## config.mk

```make
export PLATFORM = ihp-sg13g2
export DESIGN_NAME = lcd1602_responder
export DESIGN_NICKNAME = d
export VERILOG_FILES = /design/src/rtl/lcd1602_responder.sv
export SDC_FILE = /design/constraint.sdc
export NUM_CORES = 1
export LEC_CHECK = 0
export BUFFER_PORTS_ARGS = -buffer_cell sg13g2_buf_2
export CAP_MARGIN = 10
export CORE_MARGIN = 20
export CORE_UTILIZATION = 30
export DETAILED_ROUTE_END_ITERATION = 16
export PLACE_DENSITY_LB_ADDON = 0.3
export SLEW_MARGIN = 20
export SYNTH_ARGS = -nofsm -noshare
export SYNTH_HDL_FRONTEND = slang
export SYNTH_SLANG_ARGS = --single-unit
```

## constraint.sdc

```tcl
create_clock -name clk -period 1.5 [get_ports clk]
set_input_delay 0.15 -clock clk [delete_from_list [all_inputs] [get_ports clk]]
set_output_delay 0.15 -clock clk [all_outputs]
set_load 0.005 [all_outputs]
```

## src/rtl/lcd1602_responder.sv

```systemverilog
// HD44780/LCD1602 bus responder: decodes writes on the lcd_en fall, mirrors the 80-byte DDRAM with a readback port.
// Optional macro LCD_RESP_BUSY_TIMING_EN adds a per-access busy window driven by a down-counter.
module lcd1602_responder #(
  parameter int BUSY_CMD_CYC = 2000,
  parameter int BUSY_CLR_CYC = 82000
) (
  input  logic       clk,
  input  logic       rst,
  input  logic       lcd_rs,
  input  logic       lcd_rw,
  input  logic       lcd_en,
  input  logic [7:0] lcd_data,
  input  logic [6:0] rd_addr,
  output logic [7:0] rd_data,
  output logic [6:0] ac,
  output logic       disp_on,
  output logic       cursor_on,
  output logic       blink_on,
  output logic       entry_inc,
  output logic       func_8bit,
  output logic       func_2line,
  output logic       busy,
  output logic       err_busy,
  output logic       err_rw,
  output logic       err_addr,
  output logic [15:0] wr_cnt
);

  function automatic logic addr_ok(input logic [6:0] a);
    return (a <= 7'h27) || ((a >= 7'h40) && (a <= 7'h67));
  endfunction

  // Line 2 (0x40..0x67) packs directly after line 1 in the 80-entry array
  function automatic logic [6:0] addr_idx(input logic [6:0] a);
    return a[6] ? (7'd40 + {1'b0, a[5:0]}) : a;
  endfunction

  function automatic logic [6:0] ac_step(input logic [6:0] a, input logic inc);
    logic [6:0] r;
    if (inc) begin
      if (a == 7'h27)      r = 7'h40;
      else if (a == 7'h67) r = 7'h00;
      else                 r = a + 7'd1;
    end else begin
      if (a == 7'h00)      r = 7'h67;
      else if (a == 7'h40) r = 7'h27;
      else                 r = a - 7'd1;
    end
    return r;
  endfunction

  logic       en_s1, en_s2, en_s2_prev;
  logic       sweep;
  logic [6:0] sweep_idx;
  logic [7:0] mem [0:79];
  logic [7:0] rd_raw;
  logic       rd_ok_reg;

  logic       fall, accept, is_clear, data_ok, we, rd_ok, busy_next;
  logic [6:0] waddr, rd_idx;
  logic [7:0] wdata;

`ifdef LCD_RESP_BUSY_TIMING_EN
  localparam int MAX_CYC = (BUSY_CLR_CYC > BUSY_CMD_CYC) ? BUSY_CLR_CYC : BUSY_CMD_CYC;
  localparam int TW = $clog2(MAX_CYC + 1);
  logic [TW-1:0] timer_reg, timer_next;
`endif

  always_comb begin
    fall     = en_s2_prev & ~en_s2;
    accept   = fall & ~sweep & ~lcd_rw;
    is_clear = accept & ~lcd_rs & (lcd_data == 8'h01);
    data_ok  = accept & lcd_rs & addr_ok(ac);
    we       = ~rst & (sweep | data_ok);
    waddr    = sweep ? sweep_idx : addr_idx(ac);
    wdata    = sweep ? 8'h20 : lcd_data;
    rd_ok    = addr_ok(rd_addr);
    rd_idx   = rd_ok ? addr_idx(rd_addr) : 7'd0;
`ifdef LCD_RESP_BUSY_TIMING_EN
    timer_next = timer_reg;
    if (accept)
      timer_next = is_clear ? TW'(BUSY_CLR_CYC) : TW'(BUSY_CMD_CYC);
    else if (timer_reg != '0)
      timer_next = timer_reg - 1'b1;
    busy_next = is_clear | (sweep & (sweep_idx != 7'd79)) | (timer_next != '0);
`else
    busy_next = is_clear | (sweep & (sweep_idx != 7'd79));
`endif
  end

`ifndef LCD_RESP_BUSY_TIMING_EN
  // Busy windows are not timed in this build; the parameters have nothing to size
  if (BUSY_CMD_CYC < 0 || BUSY_CLR_CYC < 0) begin : g_timing_unused
  end
`endif

  // DDRAM: one write port (sweep or data write), registered read-before-write
  always_ff @(posedge clk) begin
    if (we)
      mem[waddr] <= wdata;
    rd_raw    <= mem[rd_idx];
    rd_ok_reg <= rd_ok;
  end

  assign rd_data = rd_ok_reg ? rd_raw : 8'h20;

  always_ff @(posedge clk) begin
    if (rst) begin
      en_s1      <= 1'b0;
      en_s2      <= 1'b0;
      en_s2_prev <= 1'b0;
      sweep      <= 1'b1;
      sweep_idx  <= 7'd0;
      ac         <= 7'd0;
      disp_on    <= 1'b0;
      cursor_on  <= 1'b0;
      blink_on   <= 1'b0;
      entry_inc  <= 1'b1;
      func_8bit  <= 1'b1;
      func_2line <= 1'b0;
      busy       <= 1'b0;
      err_busy   <= 1'b0;
      err_rw     <= 1'b0;
      err_addr   <= 1'b0;
      wr_cnt     <= 16'd0;
`ifdef LCD_RESP_BUSY_TIMING_EN
      timer_reg  <= '0;
`endif
    end else begin
      en_s1      <= lcd_en;
      en_s2      <= en_s1;
      en_s2_prev <= en_s2;
      busy       <= busy_next;
`ifdef LCD_RESP_BUSY_TIMING_EN
      timer_reg  <= timer_next;
`endif
      if (sweep) begin
        if (sweep_idx == 7'd79) begin
          sweep     <= 1'b0;
          ac        <= 7'd0;
          entry_inc <= 1'b1;
        end else begin
          sweep_idx <= sweep_idx + 7'd1;
        end
      end
      if (fall) begin
        if (sweep) begin
          err_busy <= 1'b1;
        end else if (lcd_rw) begin
          err_rw <= 1'b1;
        end else begin
`ifdef LCD_RESP_BUSY_TIMING_EN
          if (timer_reg != '0)
            err_busy <= 1'b1;
`endif
          if (lcd_rs) begin
            if (addr_ok(ac)) begin
              ac <= ac_step(ac, entry_inc);
              if (wr_cnt != 16'hFFFF)
                wr_cnt <= wr_cnt + 16'd1;
            end else begin
              err_addr <= 1'b1;
            end
          end else begin
            casez (lcd_data)
              8'b1???????: ac <= lcd_data[6:0];
              8'b01??????: ;
              8'b001?????: begin
                func_8bit  <= lcd_data[4];
                func_2line <= lcd_data[3];
              end
              8'b0001????: ;
              8'b00001???: begin
                disp_on   <= lcd_data[2];
                cursor_on <= lcd_data[1];
                blink_on  <= lcd_data[0];
              end
              8'b000001??: entry_inc <= lcd_data[1];
              8'b0000001?: ac <= 7'd0;
              8'b00000001: begin
                sweep     <= 1'b1;
                sweep_idx <= 7'd0;
              end
              default: ;
            endcase
          end
        end
      end
    end
  end

endmodule

```

## ihp-sg13g2_excerpts/config.mk

```make
# From ihp-sg13g2/config.mk (excerpt)
# A value set with ?= is a default, which the design's own settings replace.
export DONT_USE_CELLS += \
sg13g2_lgcp_1 \
sg13g2_sighold \
sg13g2_slgcp_1 \
sg13g2_dfrbp_2
export IO_PLACER_V ?= Metal2
export IO_PLACER_H ?= Metal3
export CORE_MARGIN ?= 17.5
export PLACE_DENSITY ?= 0.65
export MIN_ROUTING_LAYER    ?= Metal2
export MAX_ROUTING_LAYER    ?= Metal5
```

## ihp-sg13g2_excerpts/tech.lef

```lef
# From ihp-sg13g2/lef/sg13g2_tech.lef (excerpt)
LAYER Metal2
  TYPE ROUTING ;
  DIRECTION VERTICAL ;
  PITCH 0.48 ;
  WIDTH 0.20 ;
END Metal2
LAYER Metal3
  TYPE ROUTING ;
  DIRECTION HORIZONTAL ;
  PITCH 0.42 ;
  WIDTH 0.20 ;
END Metal3
LAYER Metal4
  TYPE ROUTING ;
  DIRECTION VERTICAL ;
  PITCH 0.48 ;
  WIDTH 0.20 ;
END Metal4
LAYER Metal5
  TYPE ROUTING ;
  DIRECTION HORIZONTAL ;
  PITCH 0.42 ;
  WIDTH 0.20 ;
END Metal5
# From ihp-sg13g2/lef/sg13g2_stdcell.lef (excerpt)
SITE CoreSite
  CLASS CORE ;
  SIZE 0.48 BY 3.78 ;
END CoreSite
```

## ihp-sg13g2_excerpts/setRC.tcl

```tcl
# From ihp-sg13g2/setRC.tcl (excerpt)
# kohm/um and pF/um, for estimates until the routed wires are extracted.
set_layer_rc -layer Metal2 -resistance 2.53519E-03 -capacitance 1.69121E-04
set_layer_rc -layer Metal3 -resistance 1.54329E-03 -capacitance 1.82832E-04
set_layer_rc -layer Metal4 -resistance 6.31424E-04 -capacitance 1.66454E-04
set_layer_rc -layer Metal5 -resistance 6.84051E-04 -capacitance 8.57431E-05
set_wire_rc -signal -resistance 2.07259E-03 -capacitance 1.73072E-04
set_wire_rc -clock -resistance 2.48603E-03 -capacitance 1.44812E-04
```

## ihp-sg13g2_excerpts/cells.lib

```liberty
/* An excerpt, not the whole library; the values are those that the flow read. Cells: for some kinds
   of gate, the type with the most instances after synthesis (run 1). It also covers part of the
   worst setup path after synthesis (run 1). Delay tables are given for some arcs of that path.
   Other cells, attributes and tables are omitted. */
/* ihp-sg13g2/lib/sg13g2_stdcell_typ_1p20V_25C.lib */
library (sg13g2_stdcell_typ_1p20V_25C) {
  delay_model : table_lookup;
  capacitive_load_unit (1,pf);
  leakage_power_unit : "1pW";
  time_unit : "1ns";
  voltage_unit : "1V";
  nom_temperature : 25;
  nom_voltage : 1.2;
  operating_conditions (sg13g2_stdcell_typ_1p20V_25C) {
    process : 1;
    temperature : 25;
    voltage : 1.2;
  }
  lu_table_template (TIMING_DELAY_7x7ds1) {
    variable_1 : input_net_transition;
    variable_2 : total_output_net_capacitance;
  }
  cell (sg13g2_a21oi_1) {
    area : 9.072;
    cell_leakage_power : 114.477;
    pin (Y) {
      direction : "output";
      function : "!((A1*A2)+B1)";
    }
    pin (A1) {
      direction : "input";
      capacitance : 0.00301392;
      rise_capacitance : 0.00298592;
      fall_capacitance : 0.00304192;
    }
    pin (A2) {
      direction : "input";
      capacitance : 0.00304949;
      rise_capacitance : 0.00309582;
      fall_capacitance : 0.00300316;
    }
    pin (B1) {
      direction : "input";
      capacitance : 0.00287829;
      rise_capacitance : 0.0029488;
      fall_capacitance : 0.00280779;
    }
  }
  cell (sg13g2_buf_1) {
    area : 7.2576;
    cell_leakage_power : 110.317;
    pin (X) {
      direction : "output";
      function : "A";
    }
    pin (A) {
      direction : "input";
      capacitance : 0.00226339;
      rise_capacitance : 0.00229273;
      fall_capacitance : 0.00223405;
    }
  }
  cell (sg13g2_buf_4) {
    area : 14.5152;
    pin (X) {
      direction : "output";
      function : "A";
      timing () {
        related_pin : "A";
        timing_sense : positive_unate;
        timing_type : combinational;
        cell_fall (TIMING_DELAY_7x7ds1) {
          index_1 ("0.0186, 0.0966, 0.174, 0.3294, 0.6408, 1.263, 2.5074");
          index_2 ("0.001, 0.0936, 0.156, 0.2592, 0.432, 0.72, 1.2");
          values ( \
            "0.0624446, 0.126646, 0.162059, 0.219971, 0.3164, 0.47678, 0.744084", \
            "0.0998451, 0.165055, 0.200625, 0.258456, 0.354944, 0.515315, 0.782426", \
            "0.124525, 0.191821, 0.227359, 0.285247, 0.381483, 0.541902, 0.809068", \
            "0.159644, 0.231784, 0.267445, 0.325087, 0.421314, 0.581694, 0.848629", \
            "0.206049, 0.287523, 0.324136, 0.381138, 0.476863, 0.636349, 0.903047", \
            "0.260422, 0.356317, 0.393672, 0.451581, 0.546171, 0.704788, 0.970741", \
            "0.316414, 0.433542, 0.476436, 0.536923, 0.632485, 0.792146, 1.05667" \
          );
        }
      }
    }
    pin (A) {
      direction : "input";
      capacitance : 0.00370215;
      rise_capacitance : 0.0038592;
      fall_capacitance : 0.00354511;
    }
  }
  cell (sg13g2_dfrbpq_1) {
    area : 48.9888;
    cell_leakage_power : 510.516;
    pin (Q) {
      direction : "output";
      function : "IQ";
      timing () {
        related_pin : "CLK";
        timing_sense : non_unate;
        timing_type : rising_edge;
        cell_fall (TIMING_DELAY_7x7ds1) {
          index_1 ("0.0186, 0.0966, 0.174, 0.3294, 0.6408, 1.263, 2.5074");
          index_2 ("0.001, 0.0234, 0.039, 0.0648, 0.108, 0.18, 0.3");
          values ( \
            "0.154285, 0.209118, 0.243731, 0.300859, 0.396453, 0.555453, 0.820278", \
            "0.191894, 0.246853, 0.281603, 0.338701, 0.434144, 0.593605, 0.857955", \
            "0.217177, 0.272107, 0.306819, 0.363899, 0.459339, 0.618299, 0.883161", \
            "0.253708, 0.308658, 0.343414, 0.400468, 0.495945, 0.654813, 0.919667", \
            "0.304544, 0.359502, 0.394272, 0.451322, 0.546755, 0.705678, 0.97054", \
            "0.373717, 0.428682, 0.463415, 0.520528, 0.615938, 0.774976, 1.03977", \
            "0.460282, 0.51517, 0.549932, 0.607023, 0.702482, 0.861511, 1.12629" \
          );
        }
      }
    }
    pin (CLK) {
      direction : "input";
      capacitance : 0.00276968;
      rise_capacitance : 0.00296935;
      fall_capacitance : 0.00253673;
    }
    pin (D) {
      direction : "input";
      capacitance : 0.00141962;
      rise_capacitance : 0.00140953;
      fall_capacitance : 0.00142972;
    }
    pin (RESET_B) {
      direction : "input";
      capacitance : 0.00508666;
      rise_capacitance : 0.00509659;
      fall_capacitance : 0.00507838;
    }
    ff (IQ,IQN) {
      clear : "RESET_B'";
      clocked_on : "CLK";
      next_state : "D";
    }
  }
  cell (sg13g2_mux2_1) {
    area : 18.144;
    cell_leakage_power : 246.339;
    pin (X) {
      direction : "output";
      function : "(!S*A0)+(S*A1)";
    }
    pin (A0) {
      direction : "input";
      capacitance : 0.00278055;
      rise_capacitance : 0.00282301;
      fall_capacitance : 0.00273808;
    }
    pin (A1) {
      direction : "input";
      capacitance : 0.00288461;
      rise_capacitance : 0.0029269;
      fall_capacitance : 0.00284232;
    }
    pin (S) {
      direction : "input";
      capacitance : 0.00505031;
      rise_capacitance : 0.00509659;
      fall_capacitance : 0.00500403;
    }
  }
  cell (sg13g2_nand4_1) {
    area : 10.8864;
    pin (Y) {
      direction : "output";
      function : "!(A*B*C*D)";
      timing () {
        related_pin : "C";
        timing_sense : negative_unate;
        timing_type : combinational;
        cell_fall (TIMING_DELAY_7x7ds1) {
          index_1 ("0.0186, 0.0966, 0.174, 0.3294, 0.6408, 1.263, 2.5074");
          index_2 ("0.001, 0.0234, 0.039, 0.0648, 0.108, 0.18, 0.3");
          values ( \
            "0.0791897, 0.257114, 0.379621, 0.581898, 0.920276, 1.48483, 2.42468", \
            "0.10484, 0.287102, 0.410026, 0.612881, 0.951772, 1.51633, 2.45636", \
            "0.122763, 0.31317, 0.436788, 0.639716, 0.978718, 1.5433, 2.48382", \
            "0.149237, 0.359991, 0.487556, 0.692292, 1.03187, 1.59691, 2.53813", \
            "0.184844, 0.43981, 0.57861, 0.793643, 1.13878, 1.70466, 2.64554", \
            "0.231357, 0.56474, 0.728882, 0.968928, 1.3381, 1.91894, 2.86522", \
            "0.305536, 0.750595, 0.96008, 1.24848, 1.67121, 2.30329, 3.28792" \
          );
        }
      }
    }
    pin (A) {
      direction : "input";
      capacitance : 0.00287103;
      rise_capacitance : 0.00290247;
      fall_capacitance : 0.00283958;
    }
    pin (B) {
      direction : "input";
      capacitance : 0.00301034;
      rise_capacitance : 0.00310698;
      fall_capacitance : 0.00291369;
    }
    pin (C) {
      direction : "input";
      capacitance : 0.00302907;
      rise_capacitance : 0.00313842;
      fall_capacitance : 0.00291972;
    }
    pin (D) {
      direction : "input";
      capacitance : 0.00299934;
      rise_capacitance : 0.00312127;
      fall_capacitance : 0.00287742;
    }
  }
  cell (sg13g2_o21ai_1) {
    area : 9.072;
    cell_leakage_power : 126.64;
    pin (Y) {
      direction : "output";
      function : "!((A1+A2)*B1)";
    }
    pin (A1) {
      direction : "input";
      capacitance : 0.00337155;
      rise_capacitance : 0.00346418;
      fall_capacitance : 0.00327892;
    }
    pin (A2) {
      direction : "input";
      capacitance : 0.0033406;
      rise_capacitance : 0.00352754;
      fall_capacitance : 0.00315366;
    }
    pin (B1) {
      direction : "input";
      capacitance : 0.00320963;
      rise_capacitance : 0.00329962;
      fall_capacitance : 0.00311964;
    }
  }
}
```

-- The excerpt's cells in the synthesized netlist (run 1)
- instances and area (cell ; number ; area of all instances (µm²)):
    mux2_1 ; 725 ; 13154.4
    dfrbpq_1 ; 693 ; 33949.2
    o21ai_1 ; 161 ; 1460.6
    buf_1 ; 153 ; 1110.4
    a21oi_1 ; 136 ; 1233.8
    buf_4 ; 50 ; 725.8
    nand4_1 ; 13 ; 141.5
    types not in the excerpt (31) ; 1184 ; 13204.0
    total ; 3115 ; 64979.7

-- Cell delays on the worst setup path before layout (run 1)
OpenSTA, ideal clock, no wires.
- path kind: register -> register
- launch clock arrival: 0.0000 ns
- arc by arc (cell ; timing arc ; edges ; input slew (ns) ; fanout ; load (pF) ; cell delay (ns) ; output arrival (ns)):
    dfrbpq_1 ; CLK to Q ; rise to fall ; 0.0000 ; 2 ; 0.0134 ; 0.1757 ; 0.1757
    buf_8 ; A to X ; fall to fall ; 0.0501 ; 5 ; 0.0140 ; 0.0827 ; 0.2584
    o21ai_1 ; A1 to Y ; fall to rise ; 0.0220 ; 1 ; 0.0039 ; 0.0881 ; 0.3465
    buf_4 ; A to X ; rise to rise ; 0.0752 ; 5 ; 0.0140 ; 0.1118 ; 0.4584
    nand4_1 ; C to Y ; rise to fall ; 0.0337 ; 1 ; 0.0036 ; 0.1045 ; 0.5628
    buf_4 ; A to X ; fall to fall ; 0.0796 ; 7 ; 0.0211 ; 0.1058 ; 0.6687
    o21ai_1 ; A1 to Y ; fall to rise ; 0.0329 ; 4 ; 0.0102 ; 0.1369 ; 0.8056
    and2_1 ; B to X ; rise to rise ; 0.1370 ; 1 ; 0.0087 ; 0.1370 ; 0.9426
    buf_8 ; A to X ; rise to rise ; 0.0507 ; 10 ; 0.0537 ; 0.0922 ; 1.0348
    and2_2 ; A to X ; rise to rise ; 0.0411 ; 1 ; 0.0087 ; 0.1057 ; 1.1404
    buf_8 ; A to X ; rise to rise ; 0.0375 ; 8 ; 0.0408 ; 0.0807 ; 1.2211
    mux2_1 ; S to X ; rise to fall ; 0.0344 ; 1 ; 0.0014 ; 0.1466 ; 1.3677
- data arrival time: 1.3677 ns
- data required time: 1.3778 ns
- path slack: 0.0100 ns

==> flow_metrics.py, run 1 <==
metrics = {
    "die": {
        "start_util": 0.303,
        "tapCellCount": 0,
        "die_w_um": 505,
        "dieHeight_um": 505,
        "num_rows": 122,
        "fp.coreArea_um2": 214000,
        "die-area_um2": 255000,
        "pin_count": 61,
    },
    "status": {
        "violations": "fanout limit, setup timing",
        "status": "finished, violations left",
    },
    "worst_setup_path": {
        "cp_top_family": "simple AND/OR/NAND/NOR gates",
        "crit_arrival_ps": 1840,
        "start_kind": "flop",
        "cp_num_buf_inv": 2,
        "path_cells": "nor2b_2 -> nand4_1 -> buf_2 -> o21ai_1 -> and2_1 -> buf_8 -> and2_2 -> mux2_1",
        "crit_slowest_cell": "and2_2",
        "required_ps": 1730,
        "crit_path_end_kind": "flop",
        "cpPeakStageDelay_ps": 210,
        "path_class": "flop to flop",
        "path_max_fanout": 8,
    },
    "power": {
        "p_sw_frac": 0.159,
        "power.share.clock": 0.380,
        "power_mw": 44.1,
        "peakVddDrop_mv": 14.7,
        "power_frac_comb": 0.048,
        "p_leak_nw": 8940,
        "pwr_density_cell_nw_per_um2": 547,
        "p_int_mw": 37.1,
        "pwr-share-seq": 0.572,
        "netSwitchingPower_mw": 6.99,
    },
    "yosys": {
        "seq_area_frac_synth": 0.522,
        "yosys-top-cells-area": "dfrbpq_1 52%, mux2_1 20%, buf_8 3.1%",
        "synth-seq-cells": 693,
        "synthesis.area_um2": 65000,
        "synth_area_leader_cell": "dfrbpq_1",
        "netlist.area_leader.share": 0.522,
        "yosys-top-cells-count": "725 x mux2_1, 693 x dfrbpq_1, 161 x o21ai_1",
        "yosys_warnings": 1,
        "avgSynthCellArea_um2": 20.9,
        "ys.flop_type": "dfrbpq_1",
        "syn_inst": 3115,
        "yosysUniqueCellTypes": 38,
        "yosysMostFrequentCell": "mux2_1",
    },
    "run": {
        "cap_violations": 0,
    },
    "drt": {
        "routed-wl-metal3_um": 68800,
        "routed_wl_um": 146000,
        "firstDrtPassIters": 5,
        "wl_per_cell_um": 34.1,
        "via_per_inst": 5.89,
        "vias": 25200,
        "drc": 0,
        "wl_metal4_um": 3600,
        "ant_nets": 0,
        "drt_iter0_drc": 1300,
        "drt-metal2-wl_um": 73500,
    },
    "cells_and_area": {
        "area_delta_synth_final_pct": 23.9,
        "layout.nets": 4296,
        "n_fill_cell": 13100,
        "n_antenna_cell": 0,
        "final_layout_size_suffix_gt1_frac": 0.164,
        "regMostFlops": "mem",
        "fin_cells": 4284,
        "postLayoutCellArea_um2": 80500,
        "largest_reg_flops": 640,
        "top_regs": "mem x640, wr_cnt x16, rd_raw x8",
    },
    "sta": {
        "slew_violations": 0,
        "worst_slack_ps": -107,
        "maxSlewHeadroom": 0.838,
        "whs_ps": 108,
        "drv_fanout": 1,
        "period_share": 1.07,
        "rsz0062_at_grt": "true",
        "hold_violations": 0,
        "finalCriticalPeriod_ps": 1610,
        "tightest_slew_ps": 405,
        "fmax_mhz": 622,
        "report.final.setup_viol": 480,
        "fin_skew_ps": 14.5,
    },
    "clock_network": {
        "numCtsBuffers": 104,
        "clkSinkCount": 693,
        "clock_latency_ps": 360,
        "cts_buffer_depth": 3,
        "clk_pin_slew_ps": 20,
        "root_buffer": "buf_16",
        "cts.htree.levels": 4,
        "cts_tree": "done",
    },
    "global_route": {
        "first_global_vias": 26800,
        "grt_pass1_wl_um": 213000,
        "track_usage": 0.0728,
        "grt_overflow": 0,
        "antenna_found_initial": 0,
        "grt_max_degree": 17,
    },
    "worst_hold_path": {
        "hold_class": "primary input to flop",
    },
    "placed_design": {
        "hpwl_um": 113000,
        "postPlaceCellArea_um2": 74500,
        "gp_congestion": 0.513,
        "dp_cells": 4129,
        "pre_cts_ws_ps": -518,
        "portBuffers": 60,
    },
}
## power by group through the flow
stage               sequential [mW]  combinational [mW]  clock [mW]
floorplan                      25.4                1.19           0
global placement               25.4                2.00           0
detailed placement             25.4                2.00           0
CTS                            25.2                2.04        16.9
global route                   25.2                2.28        17.6
finish                         25.2                2.10        16.7
## kinds of logic after synthesis
logic type      after synthesis  synth area share
buf+inv                     448            0.0778
flops                       693             0.522
mux                         745             0.214
simple gates                733             0.105
compound gates              479            0.0772
xor+xnor                     16           0.00357
other cells                   1          0.000112
## through the flow
step                utilization  setup TNS (ps)
global route              0.375         -106520
floorplan                     -               0
global placement          0.347          -50820
CTS                       0.373          -16680
finish                    0.375          -24650
detailed placement        0.347          -44360
## timing repair
action,4_1_cts,5_1_grt
setup buffers,18,28
hold buffers,4,0
endpoints found under the setup margin,651,665
hold endpoints to repair,4,0
resized for setup,40,49
pin swaps,20,35
## per-layer routing
metal	vias to the layer above	part of all wire	track usage
Metal2	11600	0.50	0.167
Metal1	13200	-	-
Metal4	13	0.025	0.00117
Metal5	-	0.00034	0
Metal3	491	0.47	0.126
## worst paths after layout
path,from,endpoint,cells past startpoint,slack [ps]
max,en_s2_prev$_SDFF_PP0_,mem[40][4]$_DFFE_PP_,8,-110
min reg2reg,en_s1$_SDFF_PP0_,en_s2$_SDFF_PP0_,1,250
max reg2reg,en_s2_prev$_SDFF_PP0_,mem[40][4]$_DFFE_PP_,8,-110
min,lcd_data[4],func_8bit$_SDFFE_PP1P_,3,110
## layout make-up
cell class,count,area (um2),share of cell area
clock buffers,114,5150,0.0640
inverters,72,406,0.00505
multi-input cells,1973,26100,0.324
flip-flops and latches,693,34000,0.422
tie cells,693,5030,0.0625
repair buffers,739,9880,0.123
## cells in the final DEF (no fill, tap or decap), drive strengths merged
master	Yosys	layout
buf	376	849
mux2	725	725
tiehi	1	693
dfrbpq	693	693
o21ai	161	161
nand2	154	154
a21oi	136	136
nor2	126	126
and2	92	92
a221oi	89	89
a22oi	81	81
inv	72	72
nand3	63	63
nand2b	59	59
nor2b	52	52
nand3b	47	47
or2	45	45
nor3	35	35
mux4	20	20
nor4	17	17
nand4	13	13
a21o	12	12
and4	10	10
xor2	10	10
or4	8	8
or3	7	7
xnor2	6	6
and3	5	5
dlygate4sd3	0	4
## tightest hold or removal path: stages
cell	delay, ps
buf_2	80
mux2_1	110
or2_1	60
(Power assumes the default switching activity.)
==> inputs of run 2 (changes only) <==
--- a/config.mk
+++ b/config.mk
@@ -8,7 +8,7 @@
 export BUFFER_PORTS_ARGS = -buffer_cell sg13g2_buf_2
 export CAP_MARGIN = 10
 export CORE_MARGIN = 20
-export CORE_UTILIZATION = 30
+export CORE_UTILIZATION = 55
 export DETAILED_ROUTE_END_ITERATION = 16
 export PLACE_DENSITY_LB_ADDON = 0.3
 export SLEW_MARGIN = 20
==> run 2 against run 1 <==
Effect of this change:
- clock power barely moved
- the flow still finishes with violations (fanout limit, setup timing)
- critical path type unchanged
- non-clock buffer count fell by 25
- count of clock-buffer cells in the layout did not move
- core utilization rose by 31 points
- global-route usage rose by 4.6 points
- critical path depth rose by 2
- worst setup slack improved by 59 ps
==> flow_metrics.py, run 2 (synthesis results as in run 1) <==
metrics = {
    "worst_setup_path": {
        "cp_num_buf_inv": 4,
        "cpPeakStageDelay_ps": 180,
        "start_kind": "flop",
        "path_class": "flop to flop",
        "r2r_slack_ps": -50,
        "crit_slowest_cell": "dfrbpq_2",
        "path_max_fanout": 7,
        "required_ps": 1730,
        "reg2reg_from": "ac[4]$_SDFF_PP0_",
        "crit_arrival_ps": 1770,
        "cp_top_family": "buffers and inverters",
        "crit_path_end_kind": "flop",
        "rr_endpoint": "mem[46][3]$_DFFE_PP_",
        "rr_worst_depth": 10,
        "path_cells": "o21ai_1 -> nand4_1 -> buf_2 -> o21ai_1 -> buf_1 -> and2_2 -> buf_8 -> and2_2 -> buf_8 -> mux2_1",
    },
    "global_route": {
        "grt_pass1_wl_um": 203000,
        "first_global_vias": 26900,
        "grt_overflow": 0,
        "track_usage": 0.118,
        "antenna_found_initial": 0,
        "grt_max_degree": 17,
    },
    "worst_hold_path": {
        "hp-start": "lcd_data[4]",
        "holdPathEnd": "func_8bit$_SDFFE_PP1P_",
        "hold_depth": 3,
        "hold_class": "primary input to flop",
    },
    "sta": {
        "period_share": 1.03,
        "worst_slack_ps": -48.3,
        "rsz0062_at_grt": "true",
        "finalCriticalPeriod_ps": 1550,
        "hold_violations": 0,
        "fin_skew_ps": 8.40,
        "report.final.setup_viol": 55,
        "tightest_slew_ps": 350,
        "maxSlewHeadroom": 0.860,
        "slew_violations": 0,
        "drv_fanout": 1,
        "fmax_mhz": 646,
    },
    "drt": {
        "firstDrtPassIters": 5,
        "drc": 0,
        "vias": 26000,
        "ant_nets": 0,
        "drt_iter0_drc": 1668,
        "via_per_inst": 6.10,
        "wl_per_cell_um": 32.0,
        "routed_wl_um": 136000,
    },
    "clock_network": {
        "root_buffer": "buf_16",
        "numCtsBuffers": 104,
        "clkSinkCount": 693,
        "cts_tree": "done",
        "cts_buffer_depth": 3,
        "clock_latency_ps": 350,
        "clk_pin_slew_ps": 20,
        "cts.htree.levels": 4,
    },
    "power": {
        "p_leak_nw": 2940,
        "pwr_density_cell_nw_per_um2": 546,
        "peakVddDrop_mv": 16.6,
        "power_mw": 43.7,
    },
    "die": {
        "die-area_um2": 147000,
        "num_rows": 90,
        "start_util": 0.557,
        "dieHeight_um": 384,
        "pin_count": 61,
        "tapCellCount": 0,
        "fp.coreArea_um2": 117000,
        "die_w_um": 384,
    },
    "cells_and_area": {
        "final_layout_size_suffix_gt1_frac": 0.153,
        "largest_reg_flops": 640,
        "regMostFlops": "mem",
        "final_common_cell": "mux2_1",
        "n_antenna_cell": 0,
        "n_fill_cell": 5053,
        "area_delta_synth_final_pct": 23.2,
        "fin_util": 0.686,
        "top_regs": "mem x640, wr_cnt x16, rd_raw x8",
        "layout.nets": 4271,
        "layout_common_cells": "725 x mux2_1, 693 x tiehi, 691 x dfrbpq_1",
    },
    "placed_design": {
        "gp_congestion": 0.526,
        "hpwl_um": 104000,
        "portBuffers": 60,
    },
    "status": {
        "violations": "fanout limit, setup timing",
        "status": "finished, violations left",
    },
    "run": {
        "cap_violations": 0,
    },
}
-- run 2: worst reg2reg max path: stages (launching register included) --
cell and delay (ps):
dfrbpq_2 180, o21ai_1 140, nand4_1 130, buf_2 120, o21ai_1 140, buf_1 110, and2_2 140, buf_8 90
and2_2 130, buf_8 100, mux2_1 160
-- run 2: stage by stage --
stage	instances	setup WS (ps)	setup TNS [ps]	instance area [um2]	hold WS [ps]
finish	4259	-48.3	-1100	80100	128
global route	4259	-104	-20480	80100	69.3
CTS	4245	-59.8	-1390	79800	56.6
detailed placement	4111	-467	-16700	74100	263
global placement	4108	-396	-18210	74100	248
floorplan	3807	10.0	0	70000	240
-- run 2: report_power, final --
group          internal, mW  switching, mW
Combinational         0.869           1.14
Sequential             25.2         0.0476
Clock                  11.0           5.55
Total                  37.0           6.74
-- run 2: how the worst max path moves through the flow --
| stage | from | to | slack, ps | cells past startpoint |
|---|---|---|---|---|
| floorplan | ac[4]$_SDFF_PP0_ | mem[43][0]$_DFFE_PP_ | 10 | 11 |
| global placement | rd_addr[3] | rd_raw[2]$_DFF_P_ | -400 | 15 |
| detailed placement | rd_addr[2] | rd_raw[2]$_DFF_P_ | -470 | 13 |
| CTS | ac[3]$_SDFF_PP0_ | mem[43][6]$_DFFE_PP_ | -60 | 8 |
| global route | ac[4]$_SDFF_PP0_ | mem[38][6]$_DFFE_PP_ | -100 | 11 |
| finish | ac[4]$_SDFF_PP0_ | mem[46][3]$_DFFE_PP_ | -50 | 10 |
-- run 2: final cells by class --
class | count | area, um2 | area share
clock buffer | 114 | 5150 | 0.0643
inverter | 72 | 405 | 0.00505
multi-input combinational | 1973 | 26000 | 0.325
sequential | 693 | 34000 | 0.424
tie | 693 | 5030 | 0.0628
timing repair buffer | 714 | 9510 | 0.119
-- run 2: what timing repair did --
action | in CTS | in global routing
hold endpoints to repair | 4 | 0
hold buffers | 4 | 0
endpoints found under the setup margin | 504 | 654
setup buffers | 16 | 14
resized for setup | 28 | 30
gates cloned | 0 | 0
pin swaps | 19 | 21
-- run 2: per-layer routing --
layer	track usage	vias to the layer above	wire length, um
Metal1	-	13100	-
Metal2	0.283	12000	68600
Metal3	0.193	847	61000
Metal4	0.00621	24	6520
Metal5	0	-	162
==> inputs of run 3 (changes only) <==
--- a/config.mk
+++ b/config.mk
@@ -5,8 +5,8 @@
 export SDC_FILE = /design/constraint.sdc
 export NUM_CORES = 1
 export LEC_CHECK = 0
+export ABC_AREA = 1
 export BUFFER_PORTS_ARGS = -buffer_cell sg13g2_buf_2
-export CAP_MARGIN = 10
 export CORE_MARGIN = 20
 export CORE_UTILIZATION = 55
 export DETAILED_ROUTE_END_ITERATION = 16
==> run 3 against run 2 <==
Effect of this change:
- the flow still finishes with violations (fanout limit, setup timing)
- worst hold slack got worse by 58 ps
- critical path depth grew 6
- core utilization rose by 4.1 points
- die area decreased by 1.3%
- first-iteration DRC count increased by 33%
- maximum frequency is 11% lower
- clock power barely moved
- clock skew is essentially flat
- via count increased by 25%
- register-to-register slack worse by 180 ps
- synthesized cell count is 34% higher
==> flow_metrics.py, run 3 <==
metrics = {
    "power": {
        "power.share.clock": 0.374,
        "peakVddDrop_mv": 11.4,
        "netSwitchingPower_mw": 7.17,
        "pwr_density_cell_nw_per_um2": 532,
        "p_int_mw": 37.1,
        "power_mw": 44.3,
        "power_frac_comb": 0.055,
        "pwr-share-seq": 0.570,
        "p_sw_frac": 0.162,
        "p_leak_nw": 2600,
    },
    "run": {
        "cap_violations": 0,
    },
    "die": {
        "die-area_um2": 145000,
        "die_w_um": 381,
        "num_rows": 89,
        "fp.coreArea_um2": 115000,
        "start_util": 0.559,
        "dieHeight_um": 381,
        "tapCellCount": 0,
        "pin_count": 61,
    },
    "yosys": {
        "avgSynthCellArea_um2": 15.3,
        "yosys-top-cells-count": "919 x nand2_1, 887 x o21ai_1, 693 x dfrbpq_1",
        "yosys-top-cells-area": "dfrbpq_1 53%, o21ai_1 13%, nand2_1 10%",
        "synth_area_leader_cell": "dfrbpq_1",
        "yosysUniqueCellTypes": 31,
        "syn_inst": 4186,
        "synthMuxAreaShare": 0.00227,
        "netlist.area_leader.share": 0.530,
        "synth_comb_area_leader": "simple AND/OR/NAND/NOR gates",
        "synth-seq-cells": 693,
        "seq_area_frac_synth": 0.530,
        "ys.flop_type": "dfrbpq_1",
        "synthesis.area_um2": 64000,
        "yosys.area_share.simple": 0.197,
        "synth-xor-area-share": 0.00363,
        "yosys_warnings": 1,
        "yosysMostFrequentCell": "nand2_1",
        "synth_compound_area_frac": 0.171,
    },
    "clock_network": {
        "root_buffer": "buf_16",
        "cts.htree.levels": 4,
        "clock_latency_ps": 350,
        "clkSinkCount": 693,
        "cts_tree": "done",
        "clk_pin_slew_ps": 30,
        "cts_buffer_depth": 3,
        "numCtsBuffers": 104,
    },
    "cells_and_area": {
        "final_common_cell": "o21ai_1",
        "n_fill_cell": 4946,
        "regMostFlops": "mem",
        "n_antenna_cell": 0,
        "area_delta_synth_final_pct": 30.2,
        "layout.nets": 5526,
        "layout_common_cells": "887 x o21ai_1, 750 x nand2_1, 693 x tiehi",
        "final_layout_size_suffix_gt1_frac": 0.177,
        "top_regs": "mem x640, wr_cnt x16, rd_raw x8",
        "largest_reg_flops": 640,
    },
    "drt": {
        "ant_nets": 0,
        "vias": 32500,
        "via_per_inst": 5.90,
        "routed_wl_um": 148000,
        "firstDrtPassIters": 5,
        "wl_per_cell_um": 26.8,
        "drt_iter0_drc": 2213,
        "drc": 0,
    },
    "global_route": {
        "first_global_vias": 31400,
        "grt_pass1_wl_um": 218000,
        "grt_overflow": 0,
        "grt_max_degree": 17,
        "track_usage": 0.128,
        "antenna_found_initial": 0,
    },
    "placed_design": {
        "pre_cts_ws_ps": -733,
        "portBuffers": 60,
        "hpwl_um": 109000,
        "gp_congestion": 0.527,
    },
    "sta": {
        "maxSlewHeadroom": 0.838,
        "slew_violations": 0,
        "whs_ps": 69.3,
        "hold_violations": 0,
        "report.final.setup_viol": 664,
        "worst_slack_ps": -230,
        "period_share": 1.15,
        "fin_skew_ps": 8.82,
        "fin_setup_tns_ps": -85950,
        "tightest_slew_ps": 406,
        "fmax_mhz": 578,
        "finalCriticalPeriod_ps": 1730,
        "rsz0062_at_grt": "true",
        "drv_fanout": 1,
    },
    "worst_setup_path": {
        "path_class": "flop to flop",
        "cpPeakStageDelay_ps": 180,
        "required_ps": 1710,
        "path_cells": "nor2_2 -> nor2_2 -> nor2_2 -> buf_2 -> inv_2 -> nor2_2 -> inv_2 -> a21oi_2 -> nand2_2 -> buf_1 -> nor2b_2 -> buf_8 -> buf_1 -> nand2_2 -> buf_8 -> o21ai_1",
        "start_kind": "flop",
        "path_max_fanout": 6,
        "crit_slowest_cell": "dfrbpq_2",
        "crit_top_cell": "nor2_2",
        "crit_arrival_ps": 1940,
        "crit_path_end_kind": "flop",
    },
    "status": {
        "violations": "fanout limit, setup timing",
        "status": "finished, violations left",
    },
    "worst_hold_path": {
        "hold_class": "primary input to flop",
    },
}
-- run 3: cell types whose count changed in the layout (fill, tap and decap cells not counted), moves of 74 or more --
cell      previous run  this run
nand2_2             74       173
buf_4               49       125
nand2b_1            59       150
inv_1               69       227
mux2_1             725         8
o21ai_1            161       887
a221oi_1            89         2
buf_1              279       353
nand3_1             63       238
nand2_1             80       750
a21oi_1            134       255
-- run 3: layer usage --
metal	wire [um]	vias up	GRT usage
Metal1	-	16300	-
Metal2	74500	14900	0.309
Metal3	63200	1346	0.204
Metal4	9790	19	0.00848
Metal5	209	-	0
-- run 3: cell families (layout without fill, tap and decap cells) --
| family | count (synthesis) | count (layout) |
|---|---|---|
| AOI/OAI and AO/OA | 1202 | 1202 |
| DFF | 693 | 693 |
| buffers and inverters | 665 | 1301 |
| other | 1 | 693 |
| xor gates and xnor gates | 16 | 16 |
| muxes | 8 | 8 |
| and+or+nand+nor | 1601 | 1601 |
-- run 3: final cells by class --
cell class	instances	area, um2	area share
repair buffers	949	13000	0.156
flip-flops and latches	693	34000	0.407
clock buffers	114	5150	0.0618
inverters	238	1330	0.0160
multi-input cells	2827	24900	0.299
tie cells	693	5030	0.0603
-- run 3: path summary, 6_finish.rpt --
check / slack [ps] / endpoint / startpoint / depth (start not counted)
min: 70 / func_8bit$_SDFFE_PP1P_ / lcd_data[4] / 3
max reg2reg: -230 / mem[45][7]$_DFFE_PP_ / ac[3]$_SDFF_PP0_ / 16
min reg2reg: 260 / en_s2$_SDFF_PP0_ / en_s1$_SDFF_PP0_ / 1
max: -230 / mem[45][7]$_DFFE_PP_ / ac[3]$_SDFF_PP0_ / 16
-- run 3: power by group through the flow --
| stage | Clock (mW) | Sequential [mW] | Combinational, mW |
|---|---|---|---|
| 3_3_place_gp | 0 | 25.5 | 2.10 |
| 4_1_cts | 16.6 | 25.3 | 2.22 |
| 5_1_grt | 17.2 | 25.3 | 2.67 |
| 2_1_floorplan | 0 | 25.4 | 1.20 |
| 3_5_place_dp | 0 | 25.5 | 2.12 |
| 6_report | 16.6 | 25.3 | 2.46 |
-- run 3: repair_timing --
item                       CTS  global route
pin swaps                   49           122
hold buffers                 4             0
gates resized for setup    250           286
setup buffers               43            52
gates cloned                 0             0
hold endpoints to repair     5             0
setup endpoints to repair  662           668
-- run 3: critical path, delay by kind of cell, from the launching register on --
kind	cells	cell delay, ps
and+or+nand+nor	7	600
AOI/OAI and AO/OA	2	210
DFF	1	180
buffers and inverters	7	600
-- run 3: stage by stage --
step / util / std cells / area [um2]
4_1_cts: 0.707 / 5473 / 81000
2_1_floorplan: - / 4878 / 69100
6_report: 0.727 / 5514 / 83400
3_3_place_gp: 0.646 / 5312 / 74000
5_1_grt: 0.727 / 5514 / 83400
3_5_place_dp: 0.646 / 5316 / 74000
